===== src/rtl/mips_memory_stage_buffered_pkg.sv =====
// Shared definitions for the buffered MIPS memory stage.
// Holds the word/lane geometry, the access-size encodings, the load FSM state
// encoding and the store-queue entry layout together with a helper that packs one.
package mips_memory_stage_buffered_pkg;

  localparam int WORD_W = 32;
  localparam int BYTES  = WORD_W / 8;
  localparam int LANE_W = $clog2(BYTES);
  localparam int ADDR_L = 64;
  localparam int ADDR_W = $clog2(ADDR_L);
  localparam int STQ_D  = 4;
  localparam int CNT_W  = $clog2(STQ_D + 1);

  localparam logic [1:0] SIZE_BYTE = 2'd0;
  localparam logic [1:0] SIZE_HALF = 2'd1;
  localparam logic [1:0] SIZE_WORD = 2'd2;

  typedef enum logic [1:0] {
    IDLE    = 2'd0,
    LD_WAIT = 2'd1,
    LD_DONE = 2'd2
  } state_t;

  typedef struct packed {
    logic [ADDR_W-1:0] index;
    logic [BYTES-1:0]  bytes;
    logic [WORD_W-1:0] data;
  } store_entry_t;

  localparam int ENTRY_W = $bits(store_entry_t);

  function automatic store_entry_t packEntry(input logic [ADDR_W-1:0] index,
                                             input logic [BYTES-1:0]  bytes,
                                             input logic [WORD_W-1:0] data);
    store_entry_t e;
    e.index = index;
    e.bytes = bytes;
    e.data  = data;
    return e;
  endfunction

endpackage


===== src/rtl/mips_memory_stage_buffered_if.sv =====
// Signal bundle between the memory stage, the ExMem/MemWb pipeline and the word memory.
// master: the memory stage (consumes pipeline inputs and memory responses, drives the rest).
// slave : the surrounding pipeline and memory.
// Handshake: memReq and every mem* output are held stable from the cycle memReq rises
// until the cycle memAck is high; that cycle completes the transfer. memAck is never
// returned in the cycle memReq first rises. memRdata is meaningful only with memAck on a read.
// dbgState/dbgCount expose the load FSM state and the store queue occupancy.
interface mips_memory_stage_buffered_if;
  import mips_memory_stage_buffered_pkg::*;

  logic              inValid;
  logic              inLoad;
  logic              inStore;
  logic [1:0]        inSize;
  logic              inSigned;
  logic [WORD_W-1:0] inAddr;
  logic [WORD_W-1:0] inData;
  logic              stall;
  logic              outValid;
  logic [WORD_W-1:0] out;
  logic              fault;
  logic              memReq;
  logic              memWe;
  logic [ADDR_W-1:0] memAddr;
  logic [BYTES-1:0]  memBytes;
  logic [WORD_W-1:0] memWdata;
  logic              memAck;
  logic [WORD_W-1:0] memRdata;
  state_t            dbgState;
  logic [CNT_W-1:0]  dbgCount;

  modport master (
    input  inValid, inLoad, inStore, inSize, inSigned, inAddr, inData, memAck, memRdata,
    output stall, outValid, out, fault, memReq, memWe, memAddr, memBytes, memWdata,
           dbgState, dbgCount
  );

  modport slave (
    output inValid, inLoad, inStore, inSize, inSigned, inAddr, inData, memAck, memRdata,
    input  stall, outValid, out, fault, memReq, memWe, memAddr, memBytes, memWdata,
           dbgState, dbgCount
  );

endinterface


===== src/rtl/mips_memory_store_queue.sv =====
// Circular FIFO of posted stores.
// Ports: push/pushData enqueue (ignored when full), pop dequeues (ignored when empty),
// headData is the oldest entry, count/full/empty reflect the registered occupancy.
// Async active-high reset empties the queue; entry storage itself is not reset.
module mips_memory_store_queue #(
  parameter int DEPTH = 4,
  parameter int W     = 8
) (
  input  logic                         clk,
  input  logic                         rst,
  input  logic                         push,
  input  logic [W-1:0]                 pushData,
  input  logic                         pop,
  output logic [W-1:0]                 headData,
  output logic [$clog2(DEPTH+1)-1:0]   count,
  output logic                         full,
  output logic                         empty
);
  localparam int PTR_W = (DEPTH > 1) ? $clog2(DEPTH) : 1;
  localparam int CNT_W = $clog2(DEPTH + 1);

  logic [W-1:0]     slots [DEPTH];
  logic [PTR_W-1:0] head;
  logic [PTR_W-1:0] tail;
  logic             doPush;
  logic             doPop;

  // Pointers wrap at DEPTH, which need not be a power of two.
  function automatic logic [PTR_W-1:0] bump(input logic [PTR_W-1:0] p);
    return (p == PTR_W'(DEPTH - 1)) ? '0 : p + 1'b1;
  endfunction

  assign full     = (count == CNT_W'(DEPTH));
  assign empty    = (count == '0);
  assign doPush   = push & ~full;
  assign doPop    = pop & ~empty;
  assign headData = slots[head];

  always_ff @(posedge clk or posedge rst) begin
    if (rst) begin
      head  <= '0;
      tail  <= '0;
      count <= '0;
    end else begin
      if (doPush) tail <= bump(tail);
      if (doPop)  head <= bump(head);
      case ({doPush, doPop})
        2'b10:   count <= count + 1'b1;
        2'b01:   count <= count - 1'b1;
        default: count <= count;
      endcase
    end
  end

  always_ff @(posedge clk) begin
    if (doPush) slots[tail] <= pushData;
  end

endmodule


===== src/rtl/mips_memory_stage_buffered.sv =====
// Buffered MIPS memory stage: posts stores into a queue, serialises loads behind
// queued stores, and extracts/extends byte and halfword load data.
// Ports: clk, rst (async, active-high) and the bus interface (master side):
// pipeline inputs in*, stall/outValid/out/fault back to the pipeline, and the
// request/acknowledge word-memory port mem*. dbgState/dbgCount expose internal state.
module mips_memory_stage_buffered
  import mips_memory_stage_buffered_pkg::*;
(
  input  logic                        clk,
  input  logic                        rst,
  mips_memory_stage_buffered_if.master bus
);

  state_t            state, stateNext;
  logic [LANE_W-1:0] lane;
  logic [ADDR_W-1:0] index;
  logic [LANE_W+2:0] laneShift;
  logic              aligned, memOp, legal, loadOk, storeOk, illegal;
  logic [BYTES-1:0]  sizedMask;
  logic [WORD_W-1:0] sizedData, rdShift, loadVal, outReg;
  store_entry_t      pushEntry, head;
  logic [ENTRY_W-1:0] headData;
  logic [CNT_W-1:0]  count;
  logic              full, empty, pop;
  logic              unusedAddrHi;

  assign lane      = bus.inAddr[LANE_W-1:0];
  assign index     = bus.inAddr[LANE_W+ADDR_W-1:LANE_W];
  assign laneShift = {lane, 3'b000};
  // Address bits above the word index are ignored so the index wraps.
  assign unusedAddrHi = ^bus.inAddr[WORD_W-1:LANE_W+ADDR_W];

  always_comb begin
    aligned = 1'b0;
    case (bus.inSize)
      SIZE_BYTE: aligned = 1'b1;
      SIZE_HALF: aligned = ~lane[0];
      SIZE_WORD: aligned = (lane == '0);
      default:   aligned = 1'b0;
    endcase
  end

  // Gating with rst keeps every combinational output at 0 while reset is held.
  assign memOp   = bus.inValid & (bus.inLoad | bus.inStore) & ~rst;
  assign legal   = aligned & ~(bus.inLoad & bus.inStore);
  assign loadOk  = memOp & legal & bus.inLoad;
  assign storeOk = memOp & legal & bus.inStore;
  assign illegal = memOp & ~legal;

  // Store data is trimmed to the access size before being moved to its lane.
  always_comb begin
    sizedMask = '1;
    sizedData = bus.inData;
    case (bus.inSize)
      SIZE_BYTE: begin
        sizedMask = BYTES'(1);
        sizedData = WORD_W'(bus.inData[7:0]);
      end
      SIZE_HALF: begin
        sizedMask = BYTES'(3);
        sizedData = WORD_W'(bus.inData[15:0]);
      end
      default: ;
    endcase
  end

  assign pushEntry = packEntry(index, sizedMask << lane, sizedData << laneShift);
  assign head      = store_entry_t'(headData);
  // Stores drain only while no load owns the memory port.
  assign pop       = (state == IDLE) & ~empty & bus.memAck;

  mips_memory_store_queue #(.DEPTH(STQ_D), .W(ENTRY_W)) u_stq (
    .clk      (clk),
    .rst      (rst),
    .push     (storeOk),
    .pushData (pushEntry),
    .pop      (pop),
    .headData (headData),
    .count    (count),
    .full     (full),
    .empty    (empty)
  );

  always_comb begin
    rdShift = bus.memRdata >> laneShift;
    case (bus.inSize)
      SIZE_BYTE: loadVal = {{(WORD_W-8){bus.inSigned & rdShift[7]}}, rdShift[7:0]};
      SIZE_HALF: loadVal = {{(WORD_W-16){bus.inSigned & rdShift[15]}}, rdShift[15:0]};
      default:   loadVal = rdShift;
    endcase
  end

  always_ff @(posedge clk or posedge rst) begin
    if (rst) begin
      state  <= IDLE;
      outReg <= '0;
    end else begin
      state <= stateNext;
      if (state == LD_WAIT && bus.memAck) outReg <= loadVal;
    end
  end

  always_comb begin
    stateNext    = state;
    bus.stall    = 1'b0;
    bus.outValid = 1'b0;
    bus.memReq   = 1'b0;
    bus.memWe    = 1'b0;
    bus.memAddr  = '0;
    bus.memBytes = '0;
    bus.memWdata = '0;
    case (state)
      IDLE: begin
        // The store queue owns the port first so a load never overtakes an older store.
        if (!empty) begin
          bus.memReq   = 1'b1;
          bus.memWe    = 1'b1;
          bus.memAddr  = head.index;
          bus.memBytes = head.bytes;
          bus.memWdata = head.data;
        end
        if (loadOk) begin
          bus.stall = 1'b1;
          if (empty) begin
            bus.memReq  = 1'b1;
            bus.memAddr = index;
            stateNext   = LD_WAIT;
          end
        end
        // Fullness uses the registered count; a pop this cycle does not free a slot yet.
        if (storeOk && full) bus.stall = 1'b1;
      end
      LD_WAIT: begin
        bus.stall   = 1'b1;
        bus.memReq  = 1'b1;
        bus.memAddr = index;
        if (bus.memAck) stateNext = LD_DONE;
      end
      LD_DONE: begin
        bus.outValid = 1'b1;
        stateNext    = IDLE;
      end
      default: stateNext = IDLE;
    endcase
  end

  assign bus.fault    = illegal;
  assign bus.out      = outReg;
  assign bus.dbgState = state;
  assign bus.dbgCount = count;

endmodule


===== src/flat_wrapper.sv =====
// flat-port wrapper written by rule: the top's interface ports become plain ports
module mips_memory_stage_buffered_flat import mips_memory_stage_buffered_pkg::*;
  (clk, rst, bus_inValid, bus_inLoad, bus_inStore, bus_inSize, bus_inSigned, bus_inAddr, bus_inData, bus_memAck, bus_memRdata, bus_stall, bus_outValid, bus_out, bus_fault, bus_memReq, bus_memWe, bus_memAddr, bus_memBytes, bus_memWdata, bus_dbgState, bus_dbgCount);
  mips_memory_stage_buffered_if bus_i ();
  input  logic clk;
  input  logic rst;
  input wire logic [$bits(bus_i.inValid)-1:0] bus_inValid;
  input wire logic [$bits(bus_i.inLoad)-1:0] bus_inLoad;
  input wire logic [$bits(bus_i.inStore)-1:0] bus_inStore;
  input wire logic [$bits(bus_i.inSize)-1:0] bus_inSize;
  input wire logic [$bits(bus_i.inSigned)-1:0] bus_inSigned;
  input wire logic [$bits(bus_i.inAddr)-1:0] bus_inAddr;
  input wire logic [$bits(bus_i.inData)-1:0] bus_inData;
  input wire logic [$bits(bus_i.memAck)-1:0] bus_memAck;
  input wire logic [$bits(bus_i.memRdata)-1:0] bus_memRdata;
  output wire logic [$bits(bus_i.stall)-1:0] bus_stall;
  output wire logic [$bits(bus_i.outValid)-1:0] bus_outValid;
  output wire logic [$bits(bus_i.out)-1:0] bus_out;
  output wire logic [$bits(bus_i.fault)-1:0] bus_fault;
  output wire logic [$bits(bus_i.memReq)-1:0] bus_memReq;
  output wire logic [$bits(bus_i.memWe)-1:0] bus_memWe;
  output wire logic [$bits(bus_i.memAddr)-1:0] bus_memAddr;
  output wire logic [$bits(bus_i.memBytes)-1:0] bus_memBytes;
  output wire logic [$bits(bus_i.memWdata)-1:0] bus_memWdata;
  output wire logic [$bits(bus_i.dbgState)-1:0] bus_dbgState;
  output wire logic [$bits(bus_i.dbgCount)-1:0] bus_dbgCount;
  assign bus_i.inValid = bus_inValid;
  assign bus_i.inLoad = bus_inLoad;
  assign bus_i.inStore = bus_inStore;
  assign bus_i.inSize = bus_inSize;
  assign bus_i.inSigned = bus_inSigned;
  assign bus_i.inAddr = bus_inAddr;
  assign bus_i.inData = bus_inData;
  assign bus_i.memAck = bus_memAck;
  assign bus_i.memRdata = bus_memRdata;
  assign bus_stall = bus_i.stall;
  assign bus_outValid = bus_i.outValid;
  assign bus_out = bus_i.out;
  assign bus_fault = bus_i.fault;
  assign bus_memReq = bus_i.memReq;
  assign bus_memWe = bus_i.memWe;
  assign bus_memAddr = bus_i.memAddr;
  assign bus_memBytes = bus_i.memBytes;
  assign bus_memWdata = bus_i.memWdata;
  assign bus_dbgState = bus_i.dbgState;
  assign bus_dbgCount = bus_i.dbgCount;
  mips_memory_stage_buffered u_core (.clk(clk), .rst(rst), .bus(bus_i));
endmodule

===== config.mk =====
export PLATFORM = asap7
export DESIGN_NAME = mips_memory_stage_buffered_flat
export DESIGN_NICKNAME = d
export VERILOG_FILES = /design/src/rtl/mips_memory_stage_buffered_pkg.sv /design/src/rtl/mips_memory_stage_buffered_if.sv /design/src/rtl/mips_memory_store_queue.sv /design/src/rtl/mips_memory_stage_buffered.sv /design/src/flat_wrapper.sv
export SDC_FILE = /design/constraint.sdc
export NUM_CORES = 1
export LEC_CHECK = 0
export BUFFER_PORTS_ARGS = -buffer_cell BUFx4_ASAP7_75t_R
export CAP_MARGIN = 20
export CELL_PAD_IN_SITES_DETAIL_PLACEMENT = 0
export CELL_PAD_IN_SITES_GLOBAL_PLACEMENT = 1
export CORE_MARGIN = 1
export CORE_UTILIZATION = 45
export CORNER = BC
export CTS_BUF_LIST = BUFx2_ASAP7_75t_R
export CTS_CLUSTER_SIZE = 28
export DETAILED_ROUTE_END_ITERATION = 10
export GPL_ROUTABILITY_DRIVEN = 0
export GPL_TIMING_DRIVEN = 0
export PLACE_DENSITY = 0.93
export SYNTH_ARGS = -nofsm -noshare
export SYNTH_HDL_FRONTEND = slang
export SYNTH_HIERARCHICAL = 1
export SYNTH_MINIMUM_KEEP_SIZE = 0
export SYNTH_SLANG_ARGS = --single-unit

===== constraint.sdc =====
# times in ps, capacitances in fF
create_clock -name clk -period 470 [get_ports clk]
set_clock_uncertainty 10 [all_clocks]
set_input_delay 0 -clock clk [delete_from_list [all_inputs] [get_ports clk]]
set_output_delay 0 -clock clk [all_outputs]
set_load 3 [all_outputs]

==> flow_summary.html, run 1 <==
<table>
<tr><th>Metric</th><th>Value</th></tr>
<tr><th colspan="2">Status</th></tr>
<tr><td>Status</td><td>completed</td></tr>
<tr><th colspan="2">Routing</th></tr>
<tr><td>Detailed-routing wirelength on M2</td><td>1590 µm</td></tr>
<tr><td>Wire length on M4</td><td>635 µm</td></tr>
<tr><td>Final wirelength</td><td>4650 µm</td></tr>
<tr><td>Post-route DRC</td><td>0</td></tr>
<tr><td>Average wire per cell in the routed design</td><td>2.26 µm</td></tr>
<tr><td>Router iterations before antenna repair</td><td>4</td></tr>
<tr><td>Antenna-violating nets left</td><td>0</td></tr>
<tr><td>Violation count after the first detailed-routing iteration</td><td>337</td></tr>
<tr><td>WL M3</td><td>2290 µm</td></tr>
<tr><td>Mean number of vias per cell</td><td>6.93</td></tr>
<tr><td>Via count</td><td>14300</td></tr>
<tr><th colspan="2">Critical path</th></tr>
<tr><td>Ordered cell list for the critical path</td><td>BUFx2 -&gt; BUFx2 -&gt; BUFx2 -&gt; BUFx4 -&gt; BUFx2 -&gt; BUFx2 -&gt; INVx1 -&gt; AND2x2 -&gt; AND3x1 -&gt; AND2x2 -&gt; AND2x2 -&gt; OA211x2 -&gt; BUFx6f -&gt; BUFx2 -&gt; AO21x1 -&gt; BUFx2</td></tr>
<tr><td>Cell with the biggest individual delay on the critical path</td><td>INVx1_ASAP7_75t_R</td></tr>
<tr><td>CP max FO</td><td>35</td></tr>
<tr><td>Worst setup path class</td><td>primary input to flop</td></tr>
<tr><td>Worst setup EP type</td><td>flop</td></tr>
<tr><td>Critical Path Most Common Cell</td><td>BUFx2_ASAP7_75t_R</td></tr>
<tr><td>Startpoint types</td><td>primary input</td></tr>
<tr><td>Critical Path Max Stage Delay</td><td>86 ps</td></tr>
<tr><td>Arrival @ worst endpoint</td><td>377 ps</td></tr>
<tr><td>Data required time at the worst endpoint</td><td>515 ps</td></tr>
<tr><th colspan="2">Yosys</th></tr>
<tr><td>Most common cell in the synthesized netlist</td><td>AO21x1_ASAP7_75t_R</td></tr>
<tr><td>Most used DFF post-synth</td><td>DFFHQNx1_ASAP7_75t_R</td></tr>
<tr><td>Fraction of post-synthesis cell area in the top cell type by area</td><td>30.2%</td></tr>
<tr><td>Library cell occupying the most area in the post-synthesis netlist</td><td>DFFHQNx1_ASAP7_75t_R</td></tr>
<tr><td>Fraction of registers with async set/reset</td><td>19.6%</td></tr>
<tr><td>Ranking of synthesized cells by area</td><td>DFFHQNx1_ASAP7_75t_R, AO21x1_ASAP7_75t_R, DFFASRHQNx1_ASAP7_75t_R</td></tr>
<tr><td>Total standard cell area after synthesis</td><td>162 µm²</td></tr>
<tr><td>Number of warnings reported in the yosys synthesis log</td><td>34</td></tr>
<tr><td>Seq/Total Area, Yosys</td><td>39.8%</td></tr>
<tr><td>Count of unique library cells instantiated by Yosys</td><td>32</td></tr>
<tr><td>Average footprint of a synthesized cell</td><td>0.123 µm²</td></tr>
<tr><td>Synth Register Bits</td><td>209</td></tr>
<tr><td>Post-Synthesis Cells</td><td>1321</td></tr>
<tr><td>Commonest cells in the synthesized netlist</td><td>AO21x1_ASAP7_75t_R, DFFHQNx1_ASAP7_75t_R, NOR2x1_ASAP7_75t_R</td></tr>
<tr><th colspan="2">Die</th></tr>
<tr><td>Number of primary I/O pins</td><td>189</td></tr>
<tr><td>Placement Rows</td><td>69</td></tr>
<tr><td>DIE WIDTH</td><td>21.0 µm</td></tr>
<tr><td>Core Region</td><td>352 µm²</td></tr>
<tr><td>Overall die area</td><td>440 µm²</td></tr>
<tr><td>Vert. Die Dim</td><td>21.0 µm</td></tr>
<tr><td>Effective utilization at floorplan</td><td>46.0%</td></tr>
<tr><th colspan="2">Layout</th></tr>
<tr><td>Fraction of final layout cells sized beyond drive strength 1</td><td>46.1%</td></tr>
<tr><td>P&amp;R area growth vs syn</td><td>31.5%</td></tr>
<tr><td>Count of nets after finishing</td><td>2000</td></tr>
<tr><td>Antenna Diode Count</td><td>0</td></tr>
<tr><th colspan="2">Power</th></tr>
<tr><td>Portion of total power attributed to combinational logic</td><td>48.5%</td></tr>
<tr><td>Worst VDD drop</td><td>3.92 mV</td></tr>
<tr><td>Switching fraction of total power</td><td>35.1%</td></tr>
<tr><td>Internal portion of total power</td><td>2.23 mW</td></tr>
<tr><td>Portion of total power attributed to the clock network</td><td>11.8%</td></tr>
<tr><td>Sequential Power Share</td><td>39.7%</td></tr>
<tr><td>Leakage</td><td>133 nW</td></tr>
<tr><td>Sw Pwr</td><td>1.20 mW</td></tr>
<tr><td>Power Density</td><td>16100 nW/µm²</td></tr>
<tr><th colspan="2">Min path</th></tr>
<tr><td>Class of the tightest hold or removal check</td><td>primary input to flop</td></tr>
<tr><th colspan="2">Global route</th></tr>
<tr><td>Wire length of the first global-routing pass</td><td>7010 µm</td></tr>
<tr><td>Largest net degree at the start of global routing</td><td>36</td></tr>
<tr><td>Via count of the first global-routing pass</td><td>13500</td></tr>
<tr><td>GRT Overall Usage</td><td>12.6%</td></tr>
<tr><td>Overall overflow remaining after global route</td><td>0</td></tr>
<tr><th colspan="2">Timing</th></tr>
<tr><td>Transition time at the pin with the least slew margin</td><td>216 ps</td></tr>
<tr><td>Worst slack on hold paths</td><td>3.74 ps</td></tr>
<tr><td>RSZ-0062 raised after global routing</td><td>no</td></tr>
<tr><td>Post-route minimum period</td><td>332 ps</td></tr>
<tr><td>Post-route setup TNS</td><td>0 ps</td></tr>
<tr><td>Worst-case headroom to the max-slew limit</td><td>32.3%</td></tr>
<tr><td>Max Transition Viols Final</td><td>0</td></tr>
<tr><td>Upper clock frequency limit</td><td>3010 MHz</td></tr>
<tr><td>Final worst-path cycle share</td><td>70.7%</td></tr>
<tr><td>Endpoints failing setup</td><td>0</td></tr>
<tr><td>Endpoints failing hold</td><td>0</td></tr>
<tr><th colspan="2">Clocking</th></tr>
<tr><td>CTS sink count</td><td>209</td></tr>
<tr><td>Number of clock buffers inserted by TritonCTS</td><td>37</td></tr>
<tr><td>Buffer count from post-CTS setup fixing</td><td>0</td></tr>
<tr><td>Number of H-tree levels</td><td>2</td></tr>
<tr><td>Clock root buffer</td><td>BUFx2_ASAP7_75t_R</td></tr>
<tr><td>Count of hold buffers inserted by post-cts repair</td><td>333</td></tr>
<tr><td>Post-CTS sizing</td><td>0</td></tr>
<tr><td>CTS max path bufs</td><td>3</td></tr>
<tr><td>Clock slew at reported path FFs</td><td>19 ps</td></tr>
<tr><td>TritonCTS clock tree</td><td>built</td></tr>
<tr><td>Clock Latency Late Sink</td><td>66 ps</td></tr>
<tr><th colspan="2">Placed design</th></tr>
<tr><td>Estimated wirelength of the detail-placed design</td><td>3100 µm</td></tr>
<tr><td>Port-buffer cells</td><td>162</td></tr>
<tr><th colspan="2">Job</th></tr>
<tr><td>Maximum capacitance violations</td><td>0</td></tr>
</table>
==> sequential cells by signal (all words and copies together), names as in the netlist <==
| name | flops |
|---|---|
| u_core/u_stq/slots | 168 |
| u_core/bus.out | 32 |
| u_core/u_stq/count | 3 |
| u_core/bus.dbgState | 2 |
| u_core/u_stq/head | 2 |
| u_core/u_stq/tail | 2 |
==> metal layers <==
metal | GRT usage [%] | share of wire (%) | up-vias
M1 | - | - | 5495
M3 | 26.8 | 49 | 1186
M7 | 0 | 0 | -
M5 | 2.23 | 2.6 | 4
M2 | 27.7 | 34 | 7431
M6 | 0 | 0.086 | 2
M4 | 4.28 | 14 | 134
==> layout make-up <==
cell class / count / area (µm²)
fillers: 1779 / 139
multi-input cells: 869 / 82.1
flip-flops and latches: 209 / 64.5
repair buffers: 496 / 40.9
plain buffers: 104 / 9.19
inverters: 137 / 6.08
well taps: 138 / 4.02
clock buffers: 52 / 3.79
tie cells: 41 / 1.79
clock inverters: 12 / 0.685
==> critical path: cells and delay by family <==
kind,cells,cell delay (ps)
and+or+nand+nor,4,105
AOI/OAI and AO/OA,2,41
buffers and inverters,10,222
==> cells by family (layout without fill, tap and decap cells) <==
family          Yosys count  in the layout  synth area share, %
flops                   209            209                 39.8
xor+xnor                  4              4                0.396
compound gates          442            442                 27.3
other cells               2             41               0.0540
buf+inv                 241            801                 9.43
simple gates            423            423                 23.0
==> worst paths after layout <==
check	startpoint	end	slack [ps]	depth (start not counted)
hold reg to reg	u_core/u_stq/slots[1][3]$_DFFE_PP_	u_core/u_stq/slots[1][3]$_DFFE_PP_	35	2
setup / recovery	rst	u_core/u_stq/slots[2][37]$_DFFE_PP_	138	16
min in group asynchronous	rst	u_core/u_stq/head[1]$_DFFE_PP0P_	14	9
setup reg to reg	u_core/u_stq/count[2]$_DFFE_PP0P_	u_core/u_stq/count[1]$_DFFE_PP0P_	170	11
hold / removal	bus_inData[17]	u_core/u_stq/slots[2][25]$_DFFE_PP_	4	6
max in group asynchronous	rst	u_core/bus.out[9]$_DFFE_PP0P_	368	7
==> placed cells by master (no fill, tap or decap), drive strengths merged <==
| cell type | n |
|---|---|
| AND2 | 91 |
| AND3 | 59 |
| AND4 | 1 |
| AO21 | 267 |
| AO22 | 21 |
| AO32 | 14 |
| AOI21 | 5 |
| AOI22 | 24 |
| BUF | 652 |
| DFFASRHQN | 41 |
| DFFHQN | 168 |
| INV | 149 |
| NAND2 | 119 |
| NOR2 | 137 |
| OA21 | 47 |
| OA211 | 58 |
| OAI21 | 6 |
| OR2 | 9 |
| OR3 | 4 |
| OR4 | 2 |
| OR5 | 1 |
| TIEHI | 41 |
| XNOR2 | 3 |
| XOR2 | 1 |
==> per-stage QoR <==
step | setup WS [ps] | power [mW] | util, % | instances | area, µm²
after detailed placement | 139 | 2.90 | 52.3 | 1660 | 184
after floorplan | 196 | 2.58 | - | 1360 | 164
after global routing | 122 | 3.54 | 60.5 | 2058 | 213
final | 138 | 3.43 | 60.5 | 2058 | 213
after global placement | 141 | 2.89 | 52.3 | 1660 | 184
after CTS | 138 | 3.42 | 60.5 | 2057 | 213
==> power groups by stage <==
stage,clock [mW],sequential (mW),combinational (mW)
6_report,0.406,1.36,1.67
5_1_grt,0.428,1.38,1.73
4_1_cts,0.403,1.36,1.65
3_5_place_dp,0,1.38,1.51
3_3_place_gp,0,1.38,1.50
2_1_floorplan,0,1.37,1.21
(Power assumes the default switching activity.)
==> run 2: changes to the inputs <==
==> constraint.sdc (replaced) <==
# times in ps, capacitances in fF
create_clock -name clk -period 325 [get_ports clk]
set_clock_uncertainty 10 [all_clocks]
set_input_delay 0 -clock clk [delete_from_list [all_inputs] [get_ports clk]]
set_output_delay 0 -clock clk [all_outputs]
set_load 3 [all_outputs]
==> flow_summary.html, run 2 (same netlist as run 1, synthesis figures left out) <==
<table>
<tr><th>Metric</th><th>Value</th></tr>
<tr><th colspan="2">Status</th></tr>
<tr><td>Status</td><td>completed</td></tr>
<tr><th colspan="2">Layout</th></tr>
<tr><td>Fraction of final layout cells sized beyond drive strength 1</td><td>45.9% (-0.15 points)</td></tr>
<tr><td>Filler instances</td><td>1778 (-0.056%)</td></tr>
<tr><td>Count of nets after finishing</td><td>1991 (-0.45%)</td></tr>
<tr><td>Antenna Diode Count</td><td>0 (unchanged)</td></tr>
<tr><td>Register name with the most flops</td><td>u_core/u_stq/slots</td></tr>
<tr><td>Top library cells by usage in the layout, fill and taps aside</td><td>BUFx2_ASAP7_75t_R, AO21x1_ASAP7_75t_R, DFFHQNx1_ASAP7_75t_R, BUFx4_ASAP7_75t_R, NOR2x1_ASAP7_75t_R</td></tr>
<tr><td>Area taken by flip-flops and latches</td><td>64.5 µm² (unchanged)</td></tr>
<tr><td>P&amp;R area growth vs syn</td><td>31.2%</td></tr>
<tr><td>Multi-input combinational cell area</td><td>82.1 µm² (about the same)</td></tr>
<tr><td>Leading cell type in the layout, fill and taps excluded</td><td>BUFx2_ASAP7_75t_R</td></tr>
<tr><td>Flip-flop count of the largest register after layout</td><td>168 (unchanged)</td></tr>
<tr><td>Final instance area</td><td>213 µm² (-0.25%)</td></tr>
<tr><th colspan="2">Routing</th></tr>
<tr><td>Mean number of vias per cell</td><td>7.01 (+1.2%)</td></tr>
<tr><td>Via count</td><td>14400 (+0.76%)</td></tr>
<tr><td>Final wirelength</td><td>4640 µm (-0.26%)</td></tr>
<tr><td>Post-route DRC</td><td>0 (unchanged)</td></tr>
<tr><td>Router iterations before antenna repair</td><td>4 (unchanged)</td></tr>
<tr><td>Average wire per cell in the routed design</td><td>2.26 µm (+0.18%)</td></tr>
<tr><td>Antenna-violating nets left</td><td>0 (unchanged)</td></tr>
<tr><td>Violation count after the first detailed-routing iteration</td><td>350 (+3.9%)</td></tr>
<tr><th colspan="2">Timing</th></tr>
<tr><td>Final worst-path cycle share</td><td>95.0%</td></tr>
<tr><td>RSZ-0062 raised after global routing</td><td>no</td></tr>
<tr><td>Upper clock frequency limit</td><td>3240 MHz</td></tr>
<tr><td>Transition time at the pin with the least slew margin</td><td>116 ps (-101 ps)</td></tr>
<tr><td>Worst slack on hold paths</td><td>3.26 ps (-0.474 ps)</td></tr>
<tr><td>Worst-case headroom to the max-slew limit</td><td>63.9% (+32 points)</td></tr>
<tr><td>Endpoints failing hold</td><td>0 (unchanged)</td></tr>
<tr><td>Post-route minimum period</td><td>309 ps</td></tr>
<tr><td>Max Transition Viols Final</td><td>0 (unchanged)</td></tr>
<tr><td>Endpoints failing setup</td><td>0 (unchanged)</td></tr>
<tr><th colspan="2">Critical path</th></tr>
<tr><td>Cell family with most CP delay</td><td>buffers and inverters</td></tr>
<tr><td>Data required time at the worst endpoint</td><td>315 ps (-200 ps)</td></tr>
<tr><td>Worst setup path class</td><td>flop to output port</td></tr>
<tr><td>Critical Path Max Stage Delay</td><td>40 ps (-46 ps)</td></tr>
<tr><td>Count of buffer and inverter cells on the critical path</td><td>6 (-4)</td></tr>
<tr><td>Worst setup EP type</td><td>output port</td></tr>
<tr><td>Ordered cell list for the critical path</td><td>BUFx2 -&gt; AND3x1 -&gt; BUFx2 -&gt; INVx1 -&gt; AND3x2 -&gt; BUFx4f -&gt; BUFx3 -&gt; AND2x2 -&gt; BUFx4</td></tr>
<tr><td>Critical Path Most Common Cell</td><td>BUFx2_ASAP7_75t_R</td></tr>
<tr><td>Arrival @ worst endpoint</td><td>299 ps (-78 ps)</td></tr>
<tr><td>Cell with the biggest individual delay on the critical path</td><td>DFFASRHQNx1_ASAP7_75t_R</td></tr>
<tr><td>Startpoint types</td><td>flop</td></tr>
<tr><td>CP max FO</td><td>10 (-71%)</td></tr>
<tr><th colspan="2">Clocking</th></tr>
<tr><td>CTS sink count</td><td>209 (unchanged)</td></tr>
<tr><td>TritonCTS clock tree</td><td>built</td></tr>
<tr><td>Clock Latency Late Sink</td><td>66 ps (about the same)</td></tr>
<tr><td>Clock slew at reported path FFs</td><td>19 ps (about the same)</td></tr>
<tr><td>Number of H-tree levels</td><td>2 (unchanged)</td></tr>
<tr><td>Clock root buffer</td><td>BUFx2_ASAP7_75t_R</td></tr>
<tr><td>Number of clock buffers inserted by TritonCTS</td><td>37 (unchanged)</td></tr>
<tr><td>CTS max path bufs</td><td>3 (unchanged)</td></tr>
<tr><th colspan="2">Global route</th></tr>
<tr><td>GRT Overall Usage</td><td>12.6% (-0.021 points)</td></tr>
<tr><td>Overall overflow remaining after global route</td><td>0 (unchanged)</td></tr>
<tr><td>Wire length of the first global-routing pass</td><td>7000 µm (-0.21%)</td></tr>
<tr><td>Largest net degree at the start of global routing</td><td>36 (unchanged)</td></tr>
<tr><td>Via count of the first global-routing pass</td><td>13400 (-0.35%)</td></tr>
<tr><th colspan="2">Die</th></tr>
<tr><td>Vert. Die Dim</td><td>21.0 µm (unchanged)</td></tr>
<tr><td>Effective utilization at floorplan</td><td>46.0% (unchanged)</td></tr>
<tr><td>DIE WIDTH</td><td>21.0 µm (unchanged)</td></tr>
<tr><td>Overall die area</td><td>440 µm² (unchanged)</td></tr>
<tr><td>Core Region</td><td>352 µm² (unchanged)</td></tr>
<tr><td>Number of primary I/O pins</td><td>189 (unchanged)</td></tr>
<tr><td>Placement Rows</td><td>69 (unchanged)</td></tr>
<tr><th colspan="2">Power</th></tr>
<tr><td>Worst VDD drop</td><td>5.69 mV (+45%)</td></tr>
<tr><td>Leakage</td><td>132 nW (-0.20%)</td></tr>
<tr><td>Power Density</td><td>23300 nW/µm² (+44%)</td></tr>
<tr><th colspan="2">Placed design</th></tr>
<tr><td>Cell area after placement</td><td>184 µm² (unchanged)</td></tr>
<tr><td>Estimated wirelength of the detail-placed design</td><td>3100 µm (unchanged)</td></tr>
<tr><td>Port-buffer cells</td><td>162 (unchanged)</td></tr>
<tr><th colspan="2">Job</th></tr>
<tr><td>Maximum capacitance violations</td><td>0 (unchanged)</td></tr>
<tr><th colspan="2">Min path</th></tr>
<tr><td>Class of the tightest hold or removal check</td><td>primary input to flop</td></tr>
</table>
-- run 2: worst paths after layout --
check                      depth (start not counted)                           startpoint  slack [ps]                                   to
min reg2reg                                        2  u_core/u_stq/slots[1][19]$_DFFE_PP_          35  u_core/u_stq/slots[1][19]$_DFFE_PP_
min                                                6                       bus_inData[17]           3  u_core/u_stq/slots[2][25]$_DFFE_PP_
max                                                9    u_core/u_stq/count[2]$_DFFE_PP0P_          16                      bus_memWdata[4]
max in group asynchronous                          7                                  rst         263        u_core/bus.out[9]$_DFFE_PP0P_
max reg2reg                                       11    u_core/u_stq/count[2]$_DFFE_PP0P_          44    u_core/u_stq/count[1]$_DFFE_PP0P_
min in group asynchronous                          7                                  rst           6       u_core/bus.out[25]$_DFFE_PP0P_
-- run 2: what timing repair did --
action / in CTS / in global routing
hold endpoints to repair: 245 / 2
setup endpoints to repair: 20 / 26
hold buffers: 323 / 1
setup buffers: 1 / 0
resized for setup: 1 / 5
-- run 2: final cells by class --
cell class / instances / area share [%]
well taps: 138 / 1.89
clock buffers: 52 / 1.78
inverters: 137 / 2.87
tie cells: 41 / 0.844
clock inverters: 12 / 0.322
multi-input cells: 869 / 38.6
plain buffers: 104 / 4.36
flip-flops and latches: 209 / 30.4
repair buffers: 487 / 18.9
-- run 2: metal layers --
metal / GRT usage, % / routed length, µm
M5: 2.27 / 131
M7: 0 / 0
M3: 26.7 / 2280
M6: 0 / 0
M2: 27.7 / 1580
M4: 4.28 / 645
-- run 2: stage by stage --
step                cells  setup TNS (ps)  total power [mW]  worst slack [ps]  utilization, %
detailed placement   1660            -263              4.19             -5.79            52.3
global placement     1660            -102              4.17             -3.71            52.3
CTS                  2048               0              4.92              1.37            60.3
floorplan            1360               0              3.73              50.5               -
finish               2049               0              4.95              16.3            60.4
global route         2049               0              5.09              2.83            60.4
-- run 2: worst min-delay path: cells and delay by family --
family / cells / cell delay, ps
buffers and inverters: 2 / 29
AND/OR/NAND/NOR: 1 / 14
AO/OA/AOI/OAI: 3 / 50
-- run 2: report_power, final --
group | total (mW) | internal, mW | leakage, nW | switching, mW
Sequential | 1.97 | 1.66 | 30.1 | 0.305
Clock | 0.586 | 0.220 | 2.64 | 0.366
Combinational | 2.39 | 1.33 | 99.6 | 1.07
==> run 3: changes to the inputs <==
--- a/config.mk
+++ b/config.mk
@@ -18,6 +18,7 @@
 export GPL_ROUTABILITY_DRIVEN = 0
 export GPL_TIMING_DRIVEN = 0
 export PLACE_DENSITY = 0.93
+export RECOVER_POWER = 100
 export SYNTH_ARGS = -nofsm -noshare
 export SYNTH_HDL_FRONTEND = slang
 export SYNTH_HIERARCHICAL = 1
==> flow_summary.html, run 3 (same netlist as run 1, synthesis figures left out) <==
<table>
<tr><th>Metric</th><th>Value</th></tr>
<tr><th colspan="2">Power</th></tr>
<tr><td>Total design power</td><td>4.94 mW (about the same)</td></tr>
<tr><td>Leakage</td><td>130 nW (-1.7%)</td></tr>
<tr><td>Power Density</td><td>23400 nW/µm² (+0.48%)</td></tr>
<tr><td>Worst VDD drop</td><td>5.68 mV (-0.15%)</td></tr>
<tr><th colspan="2">Layout</th></tr>
<tr><td>Leading cell type in the layout, fill and taps excluded</td><td>BUFx2_ASAP7_75t_R</td></tr>
<tr><td>Fraction of final layout cells sized beyond drive strength 1</td><td>45.8% (-0.16 points)</td></tr>
<tr><td>Post-layout utilization of the core</td><td>60.0% (-0.34 points)</td></tr>
<tr><td>Number of cells in the finished layout apart from fillers</td><td>2049 (unchanged)</td></tr>
<tr><td>Count of nets after finishing</td><td>1991 (unchanged)</td></tr>
<tr><td>Flip-flop count of the largest register after layout</td><td>168 (unchanged)</td></tr>
<tr><td>Antenna Diode Count</td><td>0 (unchanged)</td></tr>
<tr><td>Register name with the most flops</td><td>u_core/u_stq/slots</td></tr>
<tr><td>Filler instances</td><td>1803 (+1.4%)</td></tr>
<tr><td>Top library cells by usage in the layout, fill and taps aside</td><td>BUFx2_ASAP7_75t_R, AO21x1_ASAP7_75t_R, DFFHQNx1_ASAP7_75t_R, BUFx4_ASAP7_75t_R, INVx1_ASAP7_75t_R</td></tr>
<tr><td>P&amp;R area growth vs syn</td><td>30.5%</td></tr>
<tr><th colspan="2">Clocking</th></tr>
<tr><td>TritonCTS clock tree</td><td>built</td></tr>
<tr><td>CTS sink count</td><td>209 (unchanged)</td></tr>
<tr><td>Number of clock buffers inserted by TritonCTS</td><td>37 (unchanged)</td></tr>
<tr><td>Clock Latency Late Sink</td><td>66 ps (about the same)</td></tr>
<tr><td>Clock root buffer</td><td>BUFx2_ASAP7_75t_R</td></tr>
<tr><td>Number of H-tree levels</td><td>2 (unchanged)</td></tr>
<tr><td>Clock slew at reported path FFs</td><td>19 ps (about the same)</td></tr>
<tr><td>CTS max path bufs</td><td>3 (unchanged)</td></tr>
<tr><th colspan="2">Timing</th></tr>
<tr><td>Final worst-path cycle share</td><td>94.8% (-0.16 points)</td></tr>
<tr><td>Upper clock frequency limit</td><td>3250 MHz (+0.17%)</td></tr>
<tr><td>Worst-case headroom to the max-slew limit</td><td>64.2% (+0.31 points)</td></tr>
<tr><td>Max Transition Viols Final</td><td>0 (unchanged)</td></tr>
<tr><td>Endpoints failing hold</td><td>0 (unchanged)</td></tr>
<tr><td>RSZ-0062 raised after global routing</td><td>no</td></tr>
<tr><td>Endpoints failing setup</td><td>0 (unchanged)</td></tr>
<tr><td>Transition time at the pin with the least slew margin</td><td>115 ps (-0.980 ps)</td></tr>
<tr><td>Worst slack on hold paths</td><td>2.08 ps (-1.19 ps)</td></tr>
<tr><td>Post-route minimum period</td><td>308 ps (-0.526 ps)</td></tr>
<tr><th colspan="2">Critical path</th></tr>
<tr><td>Arrival @ worst endpoint</td><td>298 ps (about the same)</td></tr>
<tr><td>Worst setup EP type</td><td>output port</td></tr>
<tr><td>Data required time at the worst endpoint</td><td>315 ps (about the same)</td></tr>
<tr><td>Startpoint types</td><td>flop</td></tr>
<tr><td>Critical Path Max Stage Delay</td><td>40 ps (about the same)</td></tr>
<tr><td>Worst setup path class</td><td>flop to output port</td></tr>
<tr><td>CP max FO</td><td>10 (unchanged)</td></tr>
<tr><td>Count of buffer and inverter cells on the critical path</td><td>6 (unchanged)</td></tr>
<tr><td>Cell family with most CP delay</td><td>buffers and inverters</td></tr>
<tr><td>Ordered cell list for the critical path</td><td>BUFx2 -&gt; AND3x1 -&gt; BUFx2 -&gt; INVx1 -&gt; AND3x2 -&gt; BUFx4f -&gt; BUFx3 -&gt; AND2x2 -&gt; BUFx4</td></tr>
<tr><td>Cell with the biggest individual delay on the critical path</td><td>DFFASRHQNx1_ASAP7_75t_R</td></tr>
<tr><td>Critical Path Most Common Cell</td><td>BUFx2_ASAP7_75t_R</td></tr>
<tr><th colspan="2">Global route</th></tr>
<tr><td>Largest net degree at the start of global routing</td><td>36 (unchanged)</td></tr>
<tr><td>GRT Overall Usage</td><td>12.6% (unchanged)</td></tr>
<tr><td>Wire length of the first global-routing pass</td><td>7000 µm (unchanged)</td></tr>
<tr><td>Overall overflow remaining after global route</td><td>0 (unchanged)</td></tr>
<tr><td>Via count of the first global-routing pass</td><td>13400 (unchanged)</td></tr>
<tr><th colspan="2">Die</th></tr>
<tr><td>Number of primary I/O pins</td><td>189 (unchanged)</td></tr>
<tr><td>Placement Rows</td><td>69 (unchanged)</td></tr>
<tr><td>Overall die area</td><td>440 µm² (unchanged)</td></tr>
<tr><td>DIE WIDTH</td><td>21.0 µm (unchanged)</td></tr>
<tr><td>Core Region</td><td>352 µm² (unchanged)</td></tr>
<tr><td>Vert. Die Dim</td><td>21.0 µm (unchanged)</td></tr>
<tr><td>Effective utilization at floorplan</td><td>46.0% (unchanged)</td></tr>
<tr><th colspan="2">Routing</th></tr>
<tr><td>Antenna-violating nets left</td><td>0 (unchanged)</td></tr>
<tr><td>Final wirelength</td><td>4640 µm (unchanged)</td></tr>
<tr><td>Average wire per cell in the routed design</td><td>2.26 µm (unchanged)</td></tr>
<tr><td>Post-route DRC</td><td>0 (unchanged)</td></tr>
<tr><td>Router iterations before antenna repair</td><td>4 (unchanged)</td></tr>
<tr><td>Via count</td><td>14300 (-0.61%)</td></tr>
<tr><td>Violation count after the first detailed-routing iteration</td><td>313 (-11%)</td></tr>
<tr><td>Mean number of vias per cell</td><td>6.97 (-0.61%)</td></tr>
<tr><th colspan="2">Placed design</th></tr>
<tr><td>Number of placed cells counting well taps</td><td>1660 (unchanged)</td></tr>
<tr><td>Port-buffer cells</td><td>162 (unchanged)</td></tr>
<tr><td>Estimated wirelength of the detail-placed design</td><td>3100 µm (unchanged)</td></tr>
<tr><th colspan="2">Status</th></tr>
<tr><td>Status</td><td>completed</td></tr>
<tr><th colspan="2">Min path</th></tr>
<tr><td>Class of the tightest hold or removal check</td><td>primary input to flop</td></tr>
<tr><th colspan="2">Job</th></tr>
<tr><td>Maximum capacitance violations</td><td>0 (unchanged)</td></tr>
</table>
## run 3: cell types whose count changed in the layout (fill, tap and decap cells not counted)
cell and delta:
INVx2_ASAP7_75t_R -2, BUFx4f_ASAP7_75t_R -2, BUFx12f_ASAP7_75t_R -2, NAND2x2_ASAP7_75t_R -1, BUFx3_ASAP7_75t_R -10, INVx1_ASAP7_75t_R +2, BUFx2_ASAP7_75t_R +21, NAND2x1_ASAP7_75t_R +1
BUFx6f_ASAP7_75t_R -7
## run 3: area by class of cell
type | count | area [µm²] | share of cell area (%)
multi-input cells | 869 | 82.0 | 38.8
flip-flops and latches | 209 | 64.5 | 30.5
repair buffers | 487 | 40.2 | 19.0
plain buffers | 104 | 8.15 | 3.86
inverters | 137 | 6.07 | 2.87
well taps | 138 | 4.02 | 1.90
clock buffers | 52 | 3.79 | 1.79
tie cells | 41 | 1.79 | 0.849
clock inverters | 12 | 0.685 | 0.324
## run 3: what timing repair did
item,in CTS,in global routing
hold buffers,323,1
resized for setup,1,5
setup endpoints to repair,20,26
setup buffers,1,0
hold endpoints to repair,245,2
## run 3: metal layers
layer | track usage (%) | wire length [µm] | up-vias
M1 | - | - | 5477
M2 | 27.7 | 1590 | 7477
M3 | 26.7 | 2280 | 1170
M4 | 4.28 | 634 | 149
M5 | 2.27 | 128 | 0
M6 | 0 | 0 | 0
M7 | 0 | 0 | -
## run 3: worst min-delay path, stage by stage
cell and delay (ps):
BUFx2_ASAP7_75t_R 11, BUFx4_ASAP7_75t_R 18, AND2x2_ASAP7_75t_R 14, AO21x1_ASAP7_75t_R 12
AO22x1_ASAP7_75t_R 20, AO21x1_ASAP7_75t_R 18
## run 3: power by group
| part | total (mW) | switching [mW] | internal, mW | leakage [nW] |
|---|---|---|---|---|
| Combinational | 2.39 | 1.06 | 1.32 | 97.4 |
| Sequential | 1.97 | 0.305 | 1.66 | 30.1 |
| Clock | 0.587 | 0.367 | 0.220 | 2.64 |
| Total | 4.94 | 1.74 | 3.21 | 130 |
## run 3: final timing paths
check	start	end	slack (ps)	cells after the start
max in group asynchronous	rst	u_core/bus.out[9]$_DFFE_PP0P_	263	7
setup / recovery	u_core/u_stq/count[2]$_DFFE_PP0P_	bus_memWdata[4]	17	9
hold / removal	bus_inData[17]	u_core/u_stq/slots[2][25]$_DFFE_PP_	2	6
hold reg to reg	u_core/u_stq/slots[1][19]$_DFFE_PP_	u_core/u_stq/slots[1][19]$_DFFE_PP_	35	2
setup reg to reg	u_core/bus.dbgState[1]$_DFFE_PP0P_	u_core/bus.out[16]$_DFFE_PP0P_	42	9
min in group asynchronous	rst	u_core/bus.out[25]$_DFFE_PP0P_	6	7
## run 3: per-stage QoR
step           instance area [µm²]  setup TNS, ps  setup slack [ps]
2_1_floorplan                  164              0              50.5
3_5_place_dp                   184           -263             -5.79
4_1_cts                        212              0              1.37
6_report                       211              0              16.8
3_3_place_gp                   184           -102             -3.71
5_1_grt                        211              0              2.83
